<file path="src/rtl/term_pkg.sv">
// Shared types and constants for the terminal mode register block: command codes,
// the fixed mode table, reset defaults and report status codes.
package term_pkg;

  typedef enum logic [3:0] {
    INIT_PN,
    EMIT_PN,
    SETMODE,
    RESETMODE,
    SETDEC,
    RESETDEC,
    SAVEDEC,
    RESTOREDEC,
    REQMODE,
    REQDEC
  } commands_type_e;

  localparam int unsigned MODE_TABLE_N = 8;

  // Entry i of the table owns bit i of the mode vector.
  localparam logic [7:0] MODE_PN [MODE_TABLE_N] = '{
    8'd6, 8'd7, 8'd12, 8'd25, 8'd4, 8'd20, 8'd5, 8'd1
  };
  localparam logic MODE_IS_DEC [MODE_TABLE_N] = '{
    1'b1, 1'b1, 1'b1, 1'b1, 1'b0, 1'b0, 1'b1, 1'b1
  };

  localparam logic [7:0] MODE_DEFAULT = 8'b0000_1110;

  localparam logic [1:0] RPT_NONE  = 2'd0;
  localparam logic [1:0] RPT_SET   = 2'd1;
  localparam logic [1:0] RPT_RESET = 2'd2;

  function automatic logic is_dec_cmd(commands_type_e c);
    return c inside {SETDEC, RESETDEC, SAVEDEC, RESTOREDEC, REQDEC};
  endfunction

endpackage

</file>
<file path="src/rtl/term_mode_ctrl_if.sv">
// Command/report bus between the CSI parser and the terminal mode register block.
interface term_mode_ctrl_if #(
  parameter int unsigned PN_W      = 8,
  parameter int unsigned NUM_MODES = 8
);

  logic                         cmd_valid;
  logic                         cmd_ready;
  term_pkg::commands_type_e     cmd_type;
  logic [PN_W-1:0]              pn;
  logic [NUM_MODES-1:0]         mode_o;
  logic                         pn_overflow;
  logic                         rpt_valid;
  logic                         rpt_ready;
  logic                         rpt_dec;
  logic [PN_W-1:0]              rpt_pn;
  logic [1:0]                   rpt_status;

  modport master (
    output cmd_valid, cmd_type, pn, rpt_ready,
    input  cmd_ready, mode_o, pn_overflow, rpt_valid, rpt_dec, rpt_pn, rpt_status
  );

  modport slave (
    input  cmd_valid, cmd_type, pn, rpt_ready,
    output cmd_ready, mode_o, pn_overflow, rpt_valid, rpt_dec, rpt_pn, rpt_status
  );

endinterface

</file>
<file path="src/rtl/term_mode_decode.sv">
// Combinational lookup of a (Pn, DEC/ANSI space) pair in the mode table.
module term_mode_decode
  import term_pkg::*;
#(
  parameter int unsigned PN_W      = 8,
  parameter int unsigned NUM_MODES = 8,
  localparam int unsigned IdxW     = $clog2(NUM_MODES)
) (
  input  logic [PN_W-1:0] pn,
  input  logic            is_dec,
  output logic            hit,
  output logic [IdxW-1:0] index
);

  always_comb begin
    hit   = 1'b0;
    index = '0;
    for (int unsigned i = 0; i < NUM_MODES; i++) begin
      if (!hit && (MODE_IS_DEC[i] == is_dec) && (pn == PN_W'(MODE_PN[i]))) begin
        hit   = 1'b1;
        index = IdxW'(i);
      end
    end
  end

endmodule

</file>
<file path="src/rtl/term_mode_ctrl.sv">
// Terminal mode register block: buffers a Pn list, then applies set/reset,
// DEC save/restore or a mode report for it, one buffered Pn per cycle.
module term_mode_ctrl
  import term_pkg::*;
#(
  parameter int unsigned MAX_PARAMS = 8,
  parameter int unsigned NUM_MODES  = 8,
  parameter int unsigned PN_W       = 8
) (
  input logic             clk,
  input logic             rst,
  term_mode_ctrl_if.slave bus
);

  localparam int unsigned CntW  = $clog2(MAX_PARAMS + 1);
  localparam int unsigned BufIW = $clog2(MAX_PARAMS);
  localparam int unsigned MIdxW = $clog2(NUM_MODES);

  typedef enum logic [2:0] {StIdle, StApply, StSave, StRestore, StReport} state_e;

  state_e                 state_q;
  commands_type_e         cmd_q;
  logic [PN_W-1:0]        buf_q [MAX_PARAMS];
  logic [CntW-1:0]        count_q;
  logic [CntW-1:0]        idx_q;
  logic [NUM_MODES-1:0]   mode_q;
  logic [NUM_MODES-1:0]   save_q;
  logic                   overflow_q;
  logic                   rpt_valid_q;
  logic                   rpt_dec_q;
  logic [PN_W-1:0]        rpt_pn_q;
  logic [1:0]             rpt_status_q;

  logic                   hit;
  logic [MIdxW-1:0]       hit_idx;
  logic [NUM_MODES-1:0]   dec_mask;
  logic                   last;
  logic                   all_dec;

  term_mode_decode #(
    .PN_W      (PN_W),
    .NUM_MODES (NUM_MODES)
  ) u_decode (
    .pn     (buf_q[idx_q[BufIW-1:0]]),
    .is_dec (is_dec_cmd(cmd_q)),
    .hit    (hit),
    .index  (hit_idx)
  );

  always_comb begin
    dec_mask = '0;
    for (int unsigned i = 0; i < NUM_MODES; i++) begin
      dec_mask[i] = MODE_IS_DEC[i];
    end
  end

  assign last = (idx_q == count_q - CntW'(1));
  // A lone Pn 0 is the parser's empty list: save/restore covers every DEC mode.
  assign all_dec = (count_q == CntW'(1)) && (buf_q[0] == '0);

  always_ff @(posedge clk) begin
    if (rst) begin
      state_q      <= StIdle;
      cmd_q        <= INIT_PN;
      count_q      <= '0;
      idx_q        <= '0;
      mode_q       <= NUM_MODES'(MODE_DEFAULT);
      save_q       <= NUM_MODES'(MODE_DEFAULT);
      overflow_q   <= 1'b0;
      rpt_valid_q  <= 1'b0;
      rpt_dec_q    <= 1'b0;
      rpt_pn_q     <= '0;
      rpt_status_q <= RPT_NONE;
    end else begin
      unique case (state_q)
        StIdle: begin
          if (bus.cmd_valid) begin
            if (bus.cmd_type == INIT_PN) begin
              count_q    <= '0;
              overflow_q <= 1'b0;
            end else begin
              if (count_q < CntW'(MAX_PARAMS)) begin
                buf_q[count_q[BufIW-1:0]] <= bus.pn;
                count_q                   <= count_q + CntW'(1);
              end else begin
                overflow_q <= 1'b1;
              end
              cmd_q <= bus.cmd_type;
              idx_q <= '0;
              case (bus.cmd_type)
                SETMODE, RESETMODE, SETDEC, RESETDEC: state_q <= StApply;
                SAVEDEC:                              state_q <= StSave;
                RESTOREDEC:                           state_q <= StRestore;
                REQMODE, REQDEC:                      state_q <= StReport;
                default:                              state_q <= StIdle;
              endcase
            end
          end
        end
        StApply, StSave, StRestore: begin
          if (state_q == StApply) begin
            if (hit) mode_q[hit_idx] <= (cmd_q inside {SETMODE, SETDEC});
          end else if (state_q == StSave) begin
            if (all_dec)  save_q <= (save_q & ~dec_mask) | (mode_q & dec_mask);
            else if (hit) save_q[hit_idx] <= mode_q[hit_idx];
          end else begin
            if (all_dec)  mode_q <= (mode_q & ~dec_mask) | (save_q & dec_mask);
            else if (hit) mode_q[hit_idx] <= save_q[hit_idx];
          end
          if (last) state_q <= StIdle;
          else      idx_q   <= idx_q + CntW'(1);
        end
        StReport: begin
          if (!rpt_valid_q) begin
            rpt_valid_q  <= 1'b1;
            rpt_dec_q    <= (cmd_q == REQDEC);
            rpt_pn_q     <= buf_q[0];
            rpt_status_q <= hit ? (mode_q[hit_idx] ? RPT_SET : RPT_RESET) : RPT_NONE;
          end else if (bus.rpt_ready) begin
            rpt_valid_q <= 1'b0;
            state_q     <= StIdle;
          end
        end
        default: state_q <= StIdle;
      endcase
    end
  end

  assign bus.cmd_ready   = (state_q == StIdle);
  assign bus.mode_o      = mode_q;
  assign bus.pn_overflow = overflow_q;
  assign bus.rpt_valid   = rpt_valid_q;
  assign bus.rpt_dec     = rpt_dec_q;
  assign bus.rpt_pn      = rpt_pn_q;
  assign bus.rpt_status  = rpt_status_q;

endmodule

</file>
<file path="src/flat_wrapper.sv">
// flat-port wrapper written by rule: the top's interface ports become plain ports
module term_mode_ctrl_flat import term_pkg::*;
#(
  parameter int unsigned MAX_PARAMS = 8,
  parameter int unsigned NUM_MODES  = 8,
  parameter int unsigned PN_W       = 8
)
  (clk, rst, bus_cmd_valid, bus_cmd_type, bus_pn, bus_rpt_ready, bus_cmd_ready, bus_mode_o, bus_pn_overflow, bus_rpt_valid, bus_rpt_dec, bus_rpt_pn, bus_rpt_status);
  term_mode_ctrl_if #(.PN_W(PN_W), .NUM_MODES(NUM_MODES)) bus_i ();
  input logic clk;
  input logic rst;
  input wire logic [$bits(bus_i.cmd_valid)-1:0] bus_cmd_valid;
  input wire logic [$bits(bus_i.cmd_type)-1:0] bus_cmd_type;
  input wire logic [$bits(bus_i.pn)-1:0] bus_pn;
  input wire logic [$bits(bus_i.rpt_ready)-1:0] bus_rpt_ready;
  output wire logic [$bits(bus_i.cmd_ready)-1:0] bus_cmd_ready;
  output wire logic [$bits(bus_i.mode_o)-1:0] bus_mode_o;
  output wire logic [$bits(bus_i.pn_overflow)-1:0] bus_pn_overflow;
  output wire logic [$bits(bus_i.rpt_valid)-1:0] bus_rpt_valid;
  output wire logic [$bits(bus_i.rpt_dec)-1:0] bus_rpt_dec;
  output wire logic [$bits(bus_i.rpt_pn)-1:0] bus_rpt_pn;
  output wire logic [$bits(bus_i.rpt_status)-1:0] bus_rpt_status;
  assign bus_i.cmd_valid = bus_cmd_valid;
  assign bus_i.cmd_type = bus_cmd_type;
  assign bus_i.pn = bus_pn;
  assign bus_i.rpt_ready = bus_rpt_ready;
  assign bus_cmd_ready = bus_i.cmd_ready;
  assign bus_mode_o = bus_i.mode_o;
  assign bus_pn_overflow = bus_i.pn_overflow;
  assign bus_rpt_valid = bus_i.rpt_valid;
  assign bus_rpt_dec = bus_i.rpt_dec;
  assign bus_rpt_pn = bus_i.rpt_pn;
  assign bus_rpt_status = bus_i.rpt_status;
  term_mode_ctrl #(.MAX_PARAMS(MAX_PARAMS), .NUM_MODES(NUM_MODES), .PN_W(PN_W)) u_core (.clk(clk), .rst(rst), .bus(bus_i));
endmodule
</file>
<file path="config.mk">
export PLATFORM = asap7
export DESIGN_NAME = term_mode_ctrl_flat
export DESIGN_NICKNAME = d
export VERILOG_FILES = /design/src/rtl/term_pkg.sv /design/src/rtl/term_mode_ctrl_if.sv /design/src/rtl/term_mode_decode.sv /design/src/rtl/term_mode_ctrl.sv /design/src/flat_wrapper.sv
export SDC_FILE = /design/constraint.sdc
export NUM_CORES = 1
export LEC_CHECK = 0
export ABC_AREA = 1
export BUFFER_PORTS_ARGS = -buffer_cell BUFx2_ASAP7_75t_R
export CAP_MARGIN = 0
export CORE_UTILIZATION = 30
export CORNER = TC
export DETAILED_ROUTE_END_ITERATION = 7
export PLACE_DENSITY = 0.43
export SKIP_LAST_GASP = 1
export SYNTH_ARGS = -nofsm -noshare
export SYNTH_HDL_FRONTEND = slang
export SYNTH_SLANG_ARGS = --single-unit
</file>
<file path="constraint.sdc">
# times in ps, capacitances in fF
create_clock -name clk -period 520 [get_ports clk]
set_clock_uncertainty 5 [all_clocks]
set_input_delay 26 -clock clk [delete_from_list [all_inputs] [get_ports clk]]
set_output_delay 26 -clock clk [all_outputs]
set_load 0.5 [all_outputs]
</file>
Word level (Yosys, flattened, before mapping)

Memory sizes are Yosys's and may differ from the RTL's. A register that Yosys moved wholly into a read port is not among the register bits.
Cells that the tools add are included.

Add/subtract/negate cells: 3
Order comparisons: 3
Equal/unequal tests: 29
Muxes and demuxes: 57
Bitwise logic cells: 6
Reduce and logical (&&, ||, !) cells: 41

Operator list:

| kind                  | count |
|---|---|
| $mux W8               | 7 |
| $mux W3               | 11 |
| $eq A8 B3 Y1 const B  | 4 |
| $bwmux W8             | 3 |
| $mux W1               | 22 |
| $mux W4               | 5 |
| $logic_and A1 B1 Y1   | 17 |
| $eq A4 B3 Y1 const B  | 4 |
| $eq A8 B5 Y1 const B  | 2 |
| $or A6 B8 Y8          | 2 |
| $reduce_and A4 Y1     | 3 |
| $ne A2 B1 Y1 const B  | 5 |
| $pmux W3 S3           | 1 |
| $reduce_and A3 Y1     | 3 |
| $add A4 B1 Y4 const B | 2 |
| $eq A8 B1 Y1 const B  | 1 |
| $eq A8 B4 Y1 const B  | 1 |
| $logic_not A8 Y1      | 1 |
| $mux W2               | 4 |
| $ne A2 B2 Y1 const B  | 4 |
| $pmux W4 S2           | 1 |
| $reduce_bool A2 Y1    | 4 |
| $logic_not A1 Y1      | 7 |
| $bmux W1 S3           | 2 |
| 19 further kinds      | 23 |

Flip-flop bits (word level): 44
RAM bits: 64
ROM bits: 48
Input bits: 16
Output and inout bits: 22
Memories kept: 2

Memories:

| memory           | words | bits a word | read ports | clocked after memory_dff | wr ports | line                 | RTL |
|---|---|---|---|---|---|---|---|
| u_core.buf_q     | 8     | 8           | 2          | 1                        | 1        | term_mode_ctrl.sv:23 | `logic [PN_W-1:0] buf_q [MAX_PARAMS];` |
| (name not given) | 16    | 3           | 1          | 0                        | 0        | term_mode_ctrl.sv:90 | `case (bus.cmd_type)` |

Logic depth before layout (Yosys ltp)

Gate-level depths: netlist of run 1.

Depth after elaboration: 41
Gate-level depth with buffers: 20

By module

From an unflattened synthesis of run 1, not the netlist that was laid out.

Cells, all modules: 852
Area total of the unflattened synthesis: 101.943 um^2

By module, submodules not included:

| module           | times used | cells each | area each (um^2) | seq. area each (um^2) |
|---|---|---|---|---|
| term_mode_ctrl   | 1          | 814        | 98.050           | 32.368 |
| term_mode_decode | 1          | 38         | 3.893            | 0.000 |

Least setup slack after synthesis of run 1

Ideal clock, no wire load.

Path kind: reg2reg
Start point: reg with a tool-made name
End point: reg u_core.mode_q[1] (netlist: u_core.bus.mode_o[1])
Library setup time: 20.7 ps
Data arrival time: 395.6 ps
Path slack: 98.6 ps
Stages on the path, launching flop included: 20
Buffers on the path: 2
Period minus slack after synthesis: 421.4 ps
Cells stage by stage: DFFHQNx1 BUFx12f INVx11 BUFx12f NOR2x1 OAI21x1 AOI21x1 NOR2x2 NAND2x2 NOR2x2 NAND2x2 AND2x4 AND2x4 NAND2x2 INVx2 NAND2x2 NAND2x2 OR2x2 AOI21x1 OAI21x1

RTL lines:

| what                            | line                  | RTL |
|---|---|---|
| to (signal assigned)            | term_mode_ctrl.sv:67  | `mode_q <= NUM_MODES'(MODE_DEFAULT);` |
| to (signal, indexed assignment) | term_mode_ctrl.sv:102 | `if (hit) mode_q[hit_idx] <= (cmd_q inside {SETMODE, SETDEC});` |
| to (signal assigned)            | term_mode_ctrl.sv:107 | `if (all_dec) mode_q <= (mode_q & ~dec_mask) \| (save_q & dec_mask);` |
| to (decl)                       | term_mode_ctrl.sv:26  | `logic [NUM_MODES-1:0] mode_q;` |

==> results.md, run 1 <==
* Outcome: complete, no violations
* Endpoint of the worst hold path: u_core.count_q[1]$_SDFFE_PP0P_
* Tightest Pin Transition at between 150 and 200 ps
* Wire length after detailed routing at 2.18 mm
* Internal power summed over all cells at 0.586 mW
* Headroom to the max-slew limit at 45.4%
* Count of cells along the worst hold path at 3
* Router iterations before antenna repair at 3
* Via count of the first global-routing pass at 6286
* Proportion of layout cells with a drive suffix above 1 at 23.9%
* Maximum clock insertion buffer count at 2
* Mean area per synthesized cell at 0.121 sq um
* Number of port buffers at 37
* Clock network fraction of total power at 17.3%
* GRT Util Overall at ~6.8%
* Post-layout net count at 869
* Synth Net Count at between 800 and 900
* Final setup vio count at 0
* Final setup slack of the worst path at about 37 ps
* Worst Setup Slack post-DPL at 43.7 ps
* Final cell count without fillers at between 900 and 1000
* Routability congestion estimate at between 0.5 and 0.6
* Detailed-route via count at 6536
* Worst Setup Start Kind: flop
* Class of the most critical setup path: reg -> reg
* Register-to-register setup slack at roughly 37 ps
* Signed area change from the synthesized netlist to the final layout at 8.38%
* Count of max-cap constraint violations at 0
* Post-DR vias/cell at 6.60
* Cell family contributing the most delay on the critical path: simple AND/OR/NAND/NOR gates
* Sequential-to-total area share from yosys stat at between 30 and 40%
* Number of sinks on the clock net at 111
* Final critical path time including I/O delays and setup at 483 ps
* R2R cell count at 18
* Setup crit end kind: flop
* CTS tree: done
* Standard cell with the maximum stage delay on the critical path: DFFHQNx2
* Part of the total power dissipated in sequential elements at 37.9%
* Number of placed instances, taps included at ~950
* Placeable core region at 321 sq um
* Post-synth top flop: DFFHQNx1
* Number of buffers added to fix hold violations after cts at 29
* Cells resized by post-CTS repair at 0
* Number of hold-slack violations in the final timing report at 0
* Overflow left after global routing at 0
* # IOs at 38
* Number of design-rule violations left by the first detailed-router iteration at 97
* Power per Cell Area at 9550 nW/um^2
* Vertical die dimension at 20.1 um
* Total DRC errors in the routed layout at 0
* Number of instances in the synthesized netlist at 806
* Worst-case hold slack at 5.58 ps
* Initial core utilization at 30.5%
* Pin count of the biggest net entering global routing at 26
* Chip Width at 20.1 um
* Clock tree root driver cell: BUFx4
* M2 layer wirelength in the final routing at 973 um
* Setup TNS at 0 ps
* Number of rows created at floorplan at 66
* R2R Path End: u_core.bus.mode_o[3]$_SDFFE_PP1P_
* Clock input transition at the sequential cells of the worst setup and hold paths at ~34 ps
* Peak clock frequency supported by timing at 2.07 GHz
* Placed wire-length estimate after detailed placement at 1.63 mm
* Setup bufs post-CTS at 0
* Final period util at about 93%
* Commonest non-fill, non-tap cells in the layout: 110 x DFFHQNx1, 108 x NOR2x1, 97 x INVx1
* Skew-Pair Late Insertion Delay at 73 ps
* M4 routed wirelength at 70 um
* Total Die Area at about 400 sq um
* Level count of the clock H-tree at 3
* Stage delay of the slowest cell on the critical path at 68 ps
* Post-route antenna net violation count at 0
* Switch share at 42.2%
* Startpoint of the worst hold path: rst
* Final antenna diode count at 0
* Leakage dissipation at 94.2 nW
* Critical path required time at 573 ps
* Combined buffer and inverter count along the critical path at 4
* Most frequent standard cell in the layout excluding fill and tap cells: DFFHQNx1
* Post-synth ARST share at 0%
* Combinational cell fraction of total power at 44.8%
* Synthesized cell area at 97.9 sq um
* Wire length of the first global-routing pass at approximately 3.4 mm
* Unrepaired setup endpoints after global routing: no
* Pins over their slew limit at 0
* Min-Delay Path Class: in -> reg
* Final-layout fill cell count at roughly 1600
* Count of warnings emitted by yosys at 1
* Number of flip-flops and latches in the synthesized netlist at 111
* Most frequent cell on the critical path: NAND2x2
* M3 wire length at 1.09 mm
* Number of buffers created by CTS at 9
* Worst path arrival time at 536 ps
* Max FO, Critical Path at 25
* Net Switching at 0.428 mW
* Mean routed wirelength per cell at 2.20 um
* Number of distinct library cells after synthesis at 38
* Highest layer used for signal routing: M5
* Peak ir drop on the vdd network at a little over 0.002 V
* Cell-by-cell trace of the critical path: BUFx6f > INVx11 > NAND2x1 > AOI21x1 > OAI21x1 > NAND2x2 > INVx2 > NAND2x2 > NOR2x1 > NAND2x1 > AND2x2 > NAND2x2 > INVx2 > NAND2x2 > NAND2x2 > OR2x2 > AOI21x1 > OAI21x1
kinds of logic (layout without fill, tap and decap cells):
family | Yosys count | in the layout | synth area share [%]
simple gates | 321 | 321 | 32.5
compound gates | 226 | 226 | 24.4
buf+inv | 142 | 194 | 9.01
flops | 111 | 111 | 33.1
xor+xnor | 6 | 6 | 0.983
sequential cells by signal (all words and copies together) (netlist names), named ones only:
signal / count
u_core.buf_q: 64
u_core.bus.mode_o: 8
u_core.bus.rpt_pn: 8
u_core.save_q: 8
u_core.cmd_q: 4
u_core.count_q: 4
u_core.idx_q: 4
u_core.state_q: 3
u_core.bus.rpt_status: 2
u_core.bus.pn_overflow: 1
u_core.bus.rpt_dec: 1
u_core.bus.rpt_valid: 1
routing by layer:
layer | vias up | global-route usage (%)
M6 | 0 | 0
M5 | 0 | 1.68
M4 | 40 | 1.44
M2 | 3643 | 15.8
M1 | 2713 | -
M7 | - | 0
M3 | 140 | 13.9
cell usage after synthesis (2+ instances only):
cell	number	area share, %
DFFHQNx1	111	33
NOR2x1	108	9.6
INVx1	97	4.3
NAND2x1	80	7.1
AO21x1	71	6.3
AOI21x1	52	6.2
OAI21x1	52	6.2
OA21x2	38	4.0
AND3x1	28	2.5
BUFx2	24	1.8
AND2x2	23	2.1
NAND2x2	13	1.9
NAND3x1	13	2.1
OR3x1	11	0.98
NOR2x2	10	1.5
NOR3x1	10	1.6
INVx2	7	0.42
AND4x1	6	0.63
OA211x2	6	0.71
OR2x2	6	0.54
BUFx12f	5	1.3
AND2x4	4	0.60
AO32x1	4	0.48
XOR2x2	4	0.66
AND5x1	3	0.36
BUFx6f	3	0.45
OR5x1	3	0.36
AOI211x1	2	0.36
OR4x1	2	0.21
XNOR2x2	2	0.33
cell type report:
class	count	area, sq um	area share (%)
multi-input combinational	553	56.7	53.5
sequential	111	32.4	30.5
timing repair buffer	71	5.37	5.06
inverter	107	5.02	4.73
tap	132	3.85	3.63
clock buffer	13	1.97	1.85
clock inverter	3	0.816	0.769
power groups by stage:
stage | logic (mW) | registers [mW] | clock network (mW)
after floorplan | 0.434 | 0.385 | 0
after global placement | 0.454 | 0.398 | 0
after detailed placement | 0.454 | 0.397 | 0
after CTS | 0.459 | 0.385 | 0.180
after global routing | 0.482 | 0.388 | 0.187
final | 0.454 | 0.384 | 0.175
worst max-delay path by stage:
stage / to / slack, ps / cells past startpoint / start
after floorplan: u_core.bus.mode_o[1]$_SDFFE_PP1P_ / 99 / 19 / flop
after global placement: u_core.bus.mode_o[3]$_SDFFE_PP1P_ / 45 / 18 / flop
after detailed placement: u_core.bus.mode_o[3]$_SDFFE_PP1P_ / 44 / 18 / flop
after CTS: u_core.bus.mode_o[3]$_SDFFE_PP1P_ / 39 / 18 / flop
after global routing: u_core.bus.mode_o[3]$_SDFFE_PP1P_ / 10 / 18 / flop
final: u_core.bus.mode_o[3]$_SDFFE_PP1P_ / 37 / 18 / flop
tightest hold or removal path, cell delays in order:
cell and delay, ps:
BUFx2 13, BUFx2 43, AOI21x1 16
through the flow:
stage / power, mW / util, % / instance area [sq um]
CTS: 1.02 / 33.0 / 106
global placement: 0.852 / 31.5 / 101
detailed placement: 0.851 / 31.5 / 101
floorplan: 0.818 / - / 97.9
finish: 1.01 / 33.0 / 106
global route: 1.06 / 33.0 / 106
Note: power is estimated with default switching activity, not from simulation.
==> run 2: changes to the inputs <==
Settings changed: SETUP_SLACK_MARGIN set to 40.0.
==> results.md, run 2 (synthesis gave the netlist of run 1 again) <==
* Via count of the first global-routing pass at 6291 (+0.080%)
* Startpoint of the worst hold path: bus_pn[4]
* Largest register FFs at 64 (unchanged)
* Area of all placed cells without fillers at 109 sq um (+2.6%)
* Setup TNS at 0 ps (unchanged)
* R2R Path End: u_core.bus.rpt_status[0]$_SDFFE_PP0P_
* Final setup slack of the worst path at 54.1 ps (+17.0 ps)
* Number of rows created at floorplan at 66 (unchanged)
* Outcome: complete, no violations
* Post-layout net count at 892 (+2.6%)
* Min-Delay Path Class: in -> reg
* Final critical path time including I/O delays and setup at 466 ps (-17.0 ps)
* Wire length after detailed routing at 2.22 mm (+1.7%)
* Max FO, Critical Path at 13 (-48%)
* Peak ir drop on the vdd network at 0.00179 V (-12%)
* Utilization after layout at 33.9% (+0.84 points)
* Mean routed wirelength per cell at 2.19 um (-0.66%)
* Class of the most critical setup path: reg -> reg
* GRT Util Overall at 6.77% (about the same)
* Detailed-route via count at 6619 (+1.3%)
* Number of sinks on the clock net at 111 (unchanged)
* Pins over their slew limit at 0 (unchanged)
* Clock input transition at the sequential cells of the worst setup and hold paths at 36 ps (+2 ps)
* Endpoint of the worst hold path: u_core.buf_q[5][4]$_DFFE_PP_
* Post-route antenna net violation count at 0 (unchanged)
* Placed instance area at 101 sq um (unchanged)
* Wire length of the first global-routing pass at 3.39 mm (about the same)
* Overflow left after global routing at 0 (unchanged)
* Peak clock frequency supported by timing at 2.15 GHz (+3.6%)
* # IOs at 38 (unchanged)
* Total DRC errors in the routed layout at 0 (unchanged)
* CTS tree: done
* Standard cell with the maximum stage delay on the critical path: DFFHQNx2
* Placed wire-length estimate after detailed placement at 1.63 mm (unchanged)
* Setup crit end kind: flop
* Power per Cell Area at 9640 nW/um^2 (+1.0%)
* Most frequent standard cell in the layout excluding fill and tap cells: DFFHQNx1
* Router iterations before antenna repair at 3 (unchanged)
* Worst path arrival time at 517 ps (-19 ps)
* Final antenna diode count at 0 (unchanged)
* Commonest non-fill, non-tap cells in the layout: 110 x DFFHQNx1, 107 x NOR2x1, 97 x INVx1
* Number of port buffers at 37 (unchanged)
* Clock tree root driver cell: BUFx4
* R2R cell count at 16 (-2)
* Vertical die dimension at 20.1 um (unchanged)
* Unrepaired setup endpoints after global routing: yes
* Tightest Pin Transition at 176 ps (+0.843 ps)
* Number of design-rule violations left by the first detailed-router iteration at 103 (+6.2%)
* Count of cells along the worst hold path at 5 (+2)
* Final period util at 89.6% (-3.3 points)
* Chip Width at 20.1 um (unchanged)
* Total Die Area at 403 sq um (unchanged)
* Worst Setup Start Kind: flop
* Routability congestion estimate at 0.535 (unchanged)
* Maximum clock insertion buffer count at 2 (unchanged)
* Cell-by-cell trace of the critical path: BUFx3 > BUFx8 > OR2x2 > AOI21x1 > OAI21x1 > NAND2x2 > NAND2x2 > INVx1 > AND3x2 > INVx2 > AO21x1 > OAI21x1 > NOR2x2 > NAND2x2 > NAND2x1 > AOI21x1
* Proportion of layout cells with a drive suffix above 1 at 26.2% (+2.3 points)
* Worst Setup Slack post-DPL at 43.7 ps (unchanged)
* Headroom to the max-slew limit at 45.1% (-0.26 points)
* Register-to-register setup slack at 54 ps (+17 ps)
* Count of max-cap constraint violations at 0 (unchanged)
* Initial core utilization at 30.5% (unchanged)
* Level count of the clock H-tree at 3 (unchanged)
* Leakage dissipation at 99.3 nW (+5.3%)
* Critical path required time at 571 ps (-2 ps)
* Worst-case hold slack at 5.88 ps (+0.306 ps)
* Placeable core region at 321 sq um (unchanged)
* Post-DR vias/cell at 6.53 (-1.0%)
* Number of buffers created by CTS at 9 (unchanged)
* Pin count of the biggest net entering global routing at 26 (unchanged)
* Skew-Pair Late Insertion Delay at 73 ps (about the same)
* Stage delay of the slowest cell on the critical path at 77 ps (+9 ps)
* Number of hold-slack violations in the final timing report at 0 (unchanged)
* Signed area change from the synthesized netlist to the final layout at 11.2%
* Most frequent cell on the critical path: NAND2x2
* Final setup vio count at 0 (unchanged)
-- run 2: repair_timing --
action | CTS | global route
setup buffers | 2 | 19
pin swaps | 0 | 14
resized for setup | 0 | 12
setup endpoints to repair | 1 | 18
hold buffers | 29 | 0
cloned | 0 | 2
hold endpoints to repair | 74 | 0
-- run 2: worst max-delay path, delay by kind of cell (launching register included) --
family	cells	cell delay [ps]
compound gates	5	87
flops	1	77
simple gates	7	178
buf+inv	4	96
-- run 2: stage by stage --
step | total power, mW | cells
2_1_floorplan | 0.818 | 806
3_3_place_gp | 0.852 | 945
3_5_place_dp | 0.851 | 945
4_1_cts | 1.02 | 992
5_1_grt | 1.09 | 1013
6_report | 1.05 | 1013
-- run 2: metal layers --
metal  part of all wire [%]  track usage, %  routed length (um)
M7                        0               0                   0
M4                      3.2            1.44                  70
M5                      2.0            1.68                  44
M3                       50            13.9                1110
M6                        0               0                   0
M2                       45            15.7                 993
-- run 2: worst max path at each step --
stage	startpoint	to	slack (ps)	depth (start not counted)
global route	flop	u_core.bus.rpt_status[0]$_SDFFE_PP0P_	38	18
finish	flop	u_core.bus.rpt_status[0]$_SDFFE_PP0P_	54	16
detailed placement	flop	u_core.bus.mode_o[3]$_SDFFE_PP1P_	44	18
CTS	flop	u_core.bus.rpt_status[0]$_SDFFE_PP0P_	41	16
global placement	flop	u_core.bus.mode_o[3]$_SDFFE_PP1P_	45	18
floorplan	flop	u_core.bus.mode_o[1]$_SDFFE_PP1P_	99	19
-- run 2: power by group --
part	total, mW	leakage (nW)	internal (mW)	switching (mW)
logic	0.489	71.7	0.198	0.290
registers	0.385	24.3	0.334	0.0515
clock network	0.175	3.23	0.0798	0.0957
-- run 2: area by class of cell --
cell class	count	area [sq um]
well taps	132	3.85
clock inverters	3	0.816
multi-input cells	553	56.8
fillers	1582	213
repair inverters	1	0.102
repair buffers	93	7.67
inverters	107	5.23
clock buffers	13	1.97
flip-flops and latches	111	32.4
==> run 3: changes to the inputs <==
Settings changed: RECOVER_POWER set to 50, SLEW_MARGIN set to 20, SYNTH_HIERARCHICAL set to 1, SYNTH_MINIMUM_KEEP_SIZE set to 0.
==> results.md, run 3 <==
* Outcome: complete, no violations
* Wire length of the first global-routing pass at 3.55 mm (+4.7%)
* Routability congestion estimate at 0.553 (+3.3%)
* R2R cell count at 18 (+2)
* Peak clock frequency supported by timing at 2.11 GHz (-1.8%)
* Stage delay of the slowest cell on the critical path at 70 ps (-6 ps)
* Share of the synthesized area in the top cell type at 31.8% (-1.3 points)
* Number of port buffers at 37 (unchanged)
* Placed wire-length estimate after detailed placement at 1.73 mm (+6.4%)
* Part of the total power dissipated in sequential elements at 45.3% (+8.6 points)
* Most numerous cell in the Yosys netlist: INVx1
* Post-route antenna net violation count at 0 (unchanged)
* Setup crit end kind: flop
* Post-synth ARST share at 0% (unchanged)
* Worst-case hold slack at 6.49 ps (+0.609 ps)
* Cell-by-cell trace of the critical path: INVx2 > BUFx6f > AO21x1 > AO21x1 > AO21x1 > NAND2x1 > NOR2x2 > NAND3x2 > NOR2x1 > AOI21x1 > NAND2x1 > BUFx3 > AND3x4 > INVx2 > NAND2x1 > BUFx3 > AND3x1 > NOR3x1
* R2R Path End: u_core/save_q[6]$_SDFFE_PP0P_
* Number of flip-flops and latches in the synthesized netlist at 111 (unchanged)
* Largest register FFs at 64 (unchanged)
* Peak ir drop on the vdd network at 0.00161 V (-9.9%)
* Detailed-route via count at 7006 (+5.8%)
* Power per Cell Area at 6530 nW/um^2 (-32%)
* Number of sinks on the clock net at 111 (unchanged)
* Leading area contributor after synthesis: DFFHQNx1
* Number of design-rule violations left by the first detailed-router iteration at 89 (-14%)
* Placeable core region at 332 sq um (+3.3%)
* # IOs at 38 (unchanged)
* Commonest non-fill, non-tap cells in the layout: 145 x OAI21x1, 141 x INVx1, 111 x DFFHQNx1
* Setup TNS at 0 ps (unchanged)
* M3 wire length at 1.25 mm (+13%)
* Register-to-register setup slack at 45 ps (-9 ps)
* Count of warnings emitted by yosys at 34 (+33)
* Final antenna diode count at 0 (unchanged)
* Synth Net Count at 868 (+5.6%)
* Pin count of the biggest net entering global routing at 33 (+27%)
* Worst path arrival time at 527 ps (+10 ps)
* Number of hold-slack violations in the final timing report at 0 (unchanged)
* Final critical path time including I/O delays and setup at 475 ps (+8.59 ps)
* Internal power summed over all cells at 0.463 mW (-24%)
* Utilization after layout at 34.3% (+0.39 points)
* Final-layout fill cell count at 1640 (+3.7%)
* Clock tree root driver cell: BUFx4
* Maximum clock insertion buffer count at 2 (unchanged)
* Sequential-to-total area share from yosys stat at 31.8% (-1.3 points)
* Headroom to the max-slew limit at 35.0% (-10 points)
* Endpoint of the worst hold path: u_core/buf_q[1][1]$_DFFE_PP_
* Post-layout net count at 947 (+6.2%)
* Pins over their slew limit at 0 (unchanged)
* Min-Delay Path Class: in -> reg
* Worst Setup Start Kind: flop
* Router iterations before antenna repair at 2 (-1)
* Net Switching at 0.279 mW (-36%)
* Total DRC errors in the routed layout at 0 (unchanged)
* Number of buffers created by CTS at 9 (unchanged)
* Leakage dissipation at 105 nW (+5.4%)
* Proportion of layout cells with a drive suffix above 1 at 25.9% (-0.37 points)
* Number of distinct library cells after synthesis at 30 (-21%)
* Critical path required time at 572 ps (about the same)
* Number of instances in the synthesized netlist at 852 (+5.7%)
* M4 routed wirelength at 64 um (-8.6%)
* Post-DR vias/cell at 6.55 (+0.21%)
* Startpoint of the worst hold path: bus_pn[1]
* Switch share at 37.6% (-4.1 points)
* Clock input transition at the sequential cells of the worst setup and hold paths at 35 ps (about the same)
* Count of cells along the worst hold path at 5 (unchanged)
* Skew-Pair Late Insertion Delay at 73 ps (about the same)
* Vertical die dimension at 20.4 um (+1.8%)
* Wire length after detailed routing at 2.33 mm (+5.0%)
* Mean area per synthesized cell at 0.120 sq um (-1.5%)
* M2 layer wirelength in the final routing at 965 um (-2.8%)
* Standard cell with the maximum stage delay on the critical path: DFFHQNx1
* Area taken by multi-input logic gates at 59.4 sq um (+4.6%)
* Overflow left after global routing at 0 (unchanged)
* Final setup vio count at 0 (unchanged)
* Level count of the clock H-tree at 3 (unchanged)
* CTS tree: done
* Tightest Pin Transition at 208 ps (+32.5 ps)
* Number of rows created at floorplan at 67 (+1.5%)
* Count of max-cap constraint violations at 0 (unchanged)
* Initial core utilization at 30.7% (+0.23 points)
* GRT Util Overall at 7.03% (+0.26 points)
* Cell family contributing the most delay on the critical path: simple AND/OR/NAND/NOR gates
* Combined buffer and inverter count along the critical path at 5 (+1)
* Via count of the first global-routing pass at 6581 (+4.6%)
* Synthesized cell area at 102 sq um (+4.1%)
* Dominant cells by area after synthesis: DFFHQNx1 32%, OAI21x1 17%, AO21x1 8.2%
* Unrepaired setup endpoints after global routing: yes
* Post-synth top flop: DFFHQNx1
* FF/Latch Area at 32.4 sq um (about the same)
* Signed area change from the synthesized netlist to the final layout at 11.6%
* Clock network fraction of total power at 21.0% (+4.3 points)
* Max FO, Critical Path at 8 (-5)
* Total Die Area at 418 sq um (+3.7%)
* Class of the most critical setup path: reg -> reg
* Combinational cell fraction of total power at 33.7% (-13 points)
* Most common library cells after synthesis: 153 x INVx1, 145 x OAI21x1, 111 x DFFHQNx1
* Mean routed wirelength per cell at 2.17 um (-0.63%)
* Most frequent standard cell in the layout excluding fill and tap cells: OAI21x1
* Final period util at 91.3% (+1.7 points)
* Chip Width at 20.4 um (+1.8%)
run 3: cell count changes in the layout (fill, tap and decap cells not counted), moves of 23 or more:
cell	delta
NOR2x1	-55
OAI21x1	+93
NAND2x1	-25
INVx1	+44
AO21x1	+23
run 3: logic make-up after synthesis:
logic type / synth area share [%]
AOI/OAI and AO/OA: 32.8
buffers and inverters: 10.7
xor gates and xnor gates: 1.42
DFF: 31.8
and+or+nand+nor: 23.4
run 3: cell type report:
type	count	area share (%)
tap	134	3.43
multi-input combinational	545	52.2
inverter	160	6.48
sequential	111	28.4
timing repair buffer	104	7.46
clock buffer	11	1.26
clock inverter	5	0.679
run 3: worst max-delay path by stage:
stage / start / to / slack (ps) / cells past startpoint
after global placement: flop / u_core/bus.mode_o[0]$_SDFFE_PP0P_ / 28 / 16
after detailed placement: flop / u_core/bus.mode_o[0]$_SDFFE_PP0P_ / 24 / 18
after global routing: flop / u_core/save_q[6]$_SDFFE_PP0P_ / 29 / 18
after CTS: flop / u_core/bus.mode_o[7]$_SDFFE_PP0P_ / 35 / 19
after floorplan: flop / u_core/bus.mode_o[6]$_SDFFE_PP0P_ / 38 / 21
final: flop / u_core/save_q[6]$_SDFFE_PP0P_ / 45 / 18
run 3: metrics by stage:
stage	setup WS (ps)	area [sq um]	total power, mW	cells
2_1_floorplan	38.4	102	0.558	852
3_3_place_gp	27.5	106	0.585	998
3_5_place_dp	24.4	106	0.584	998
4_1_cts	34.9	111	0.738	1053
5_1_grt	29.2	114	0.771	1070
6_report	45.5	114	0.743	1070
run 3: repair_timing:
action,in CTS,in global routing
setup buffers,1,15
hold endpoints to repair,19,0
pin swaps,3,22
gates cloned,0,2
setup endpoints to repair,11,17
gates resized for setup,6,32
hold buffers,38,0
run 3: power groups by stage:
stage	Combinational, mW	Sequential, mW	Clock, mW
final	0.250	0.336	0.156
after global routing	0.265	0.340	0.166
after CTS	0.241	0.337	0.160
after detailed placement	0.235	0.349	0
after global placement	0.235	0.350	0
after floorplan	0.217	0.341	0
run 3: worst register-to-register path, stage delays in order, from the launching register on:
cell	delay (ps)
DFFHQNx1	70
INVx2	20
BUFx6f	25
AO21x1	24
AO21x1	22
AO21x1	26
NAND2x1	20
NOR2x2	20
NAND3x2	34
NOR2x1	18
AOI21x1	20
NAND2x1	16
BUFx3	26
AND3x4	32
INVx2	11
NAND2x1	12
BUFx3	25
AND3x1	20
NOR3x1	11
run 3: layer usage:
| layer | track usage [%] | vias up | share of wire [%] |
|---|---|---|---|
| M6 | 0 | 0 | 0 |
| M2 | 15.4 | 3934 | 42 |
| M5 | 1.84 | 0 | 2.0 |
| M7 | 0 | - | 0 |
| M3 | 15.3 | 128 | 54 |
| M1 | - | 2900 | - |
| M4 | 1.32 | 44 | 2.8 |
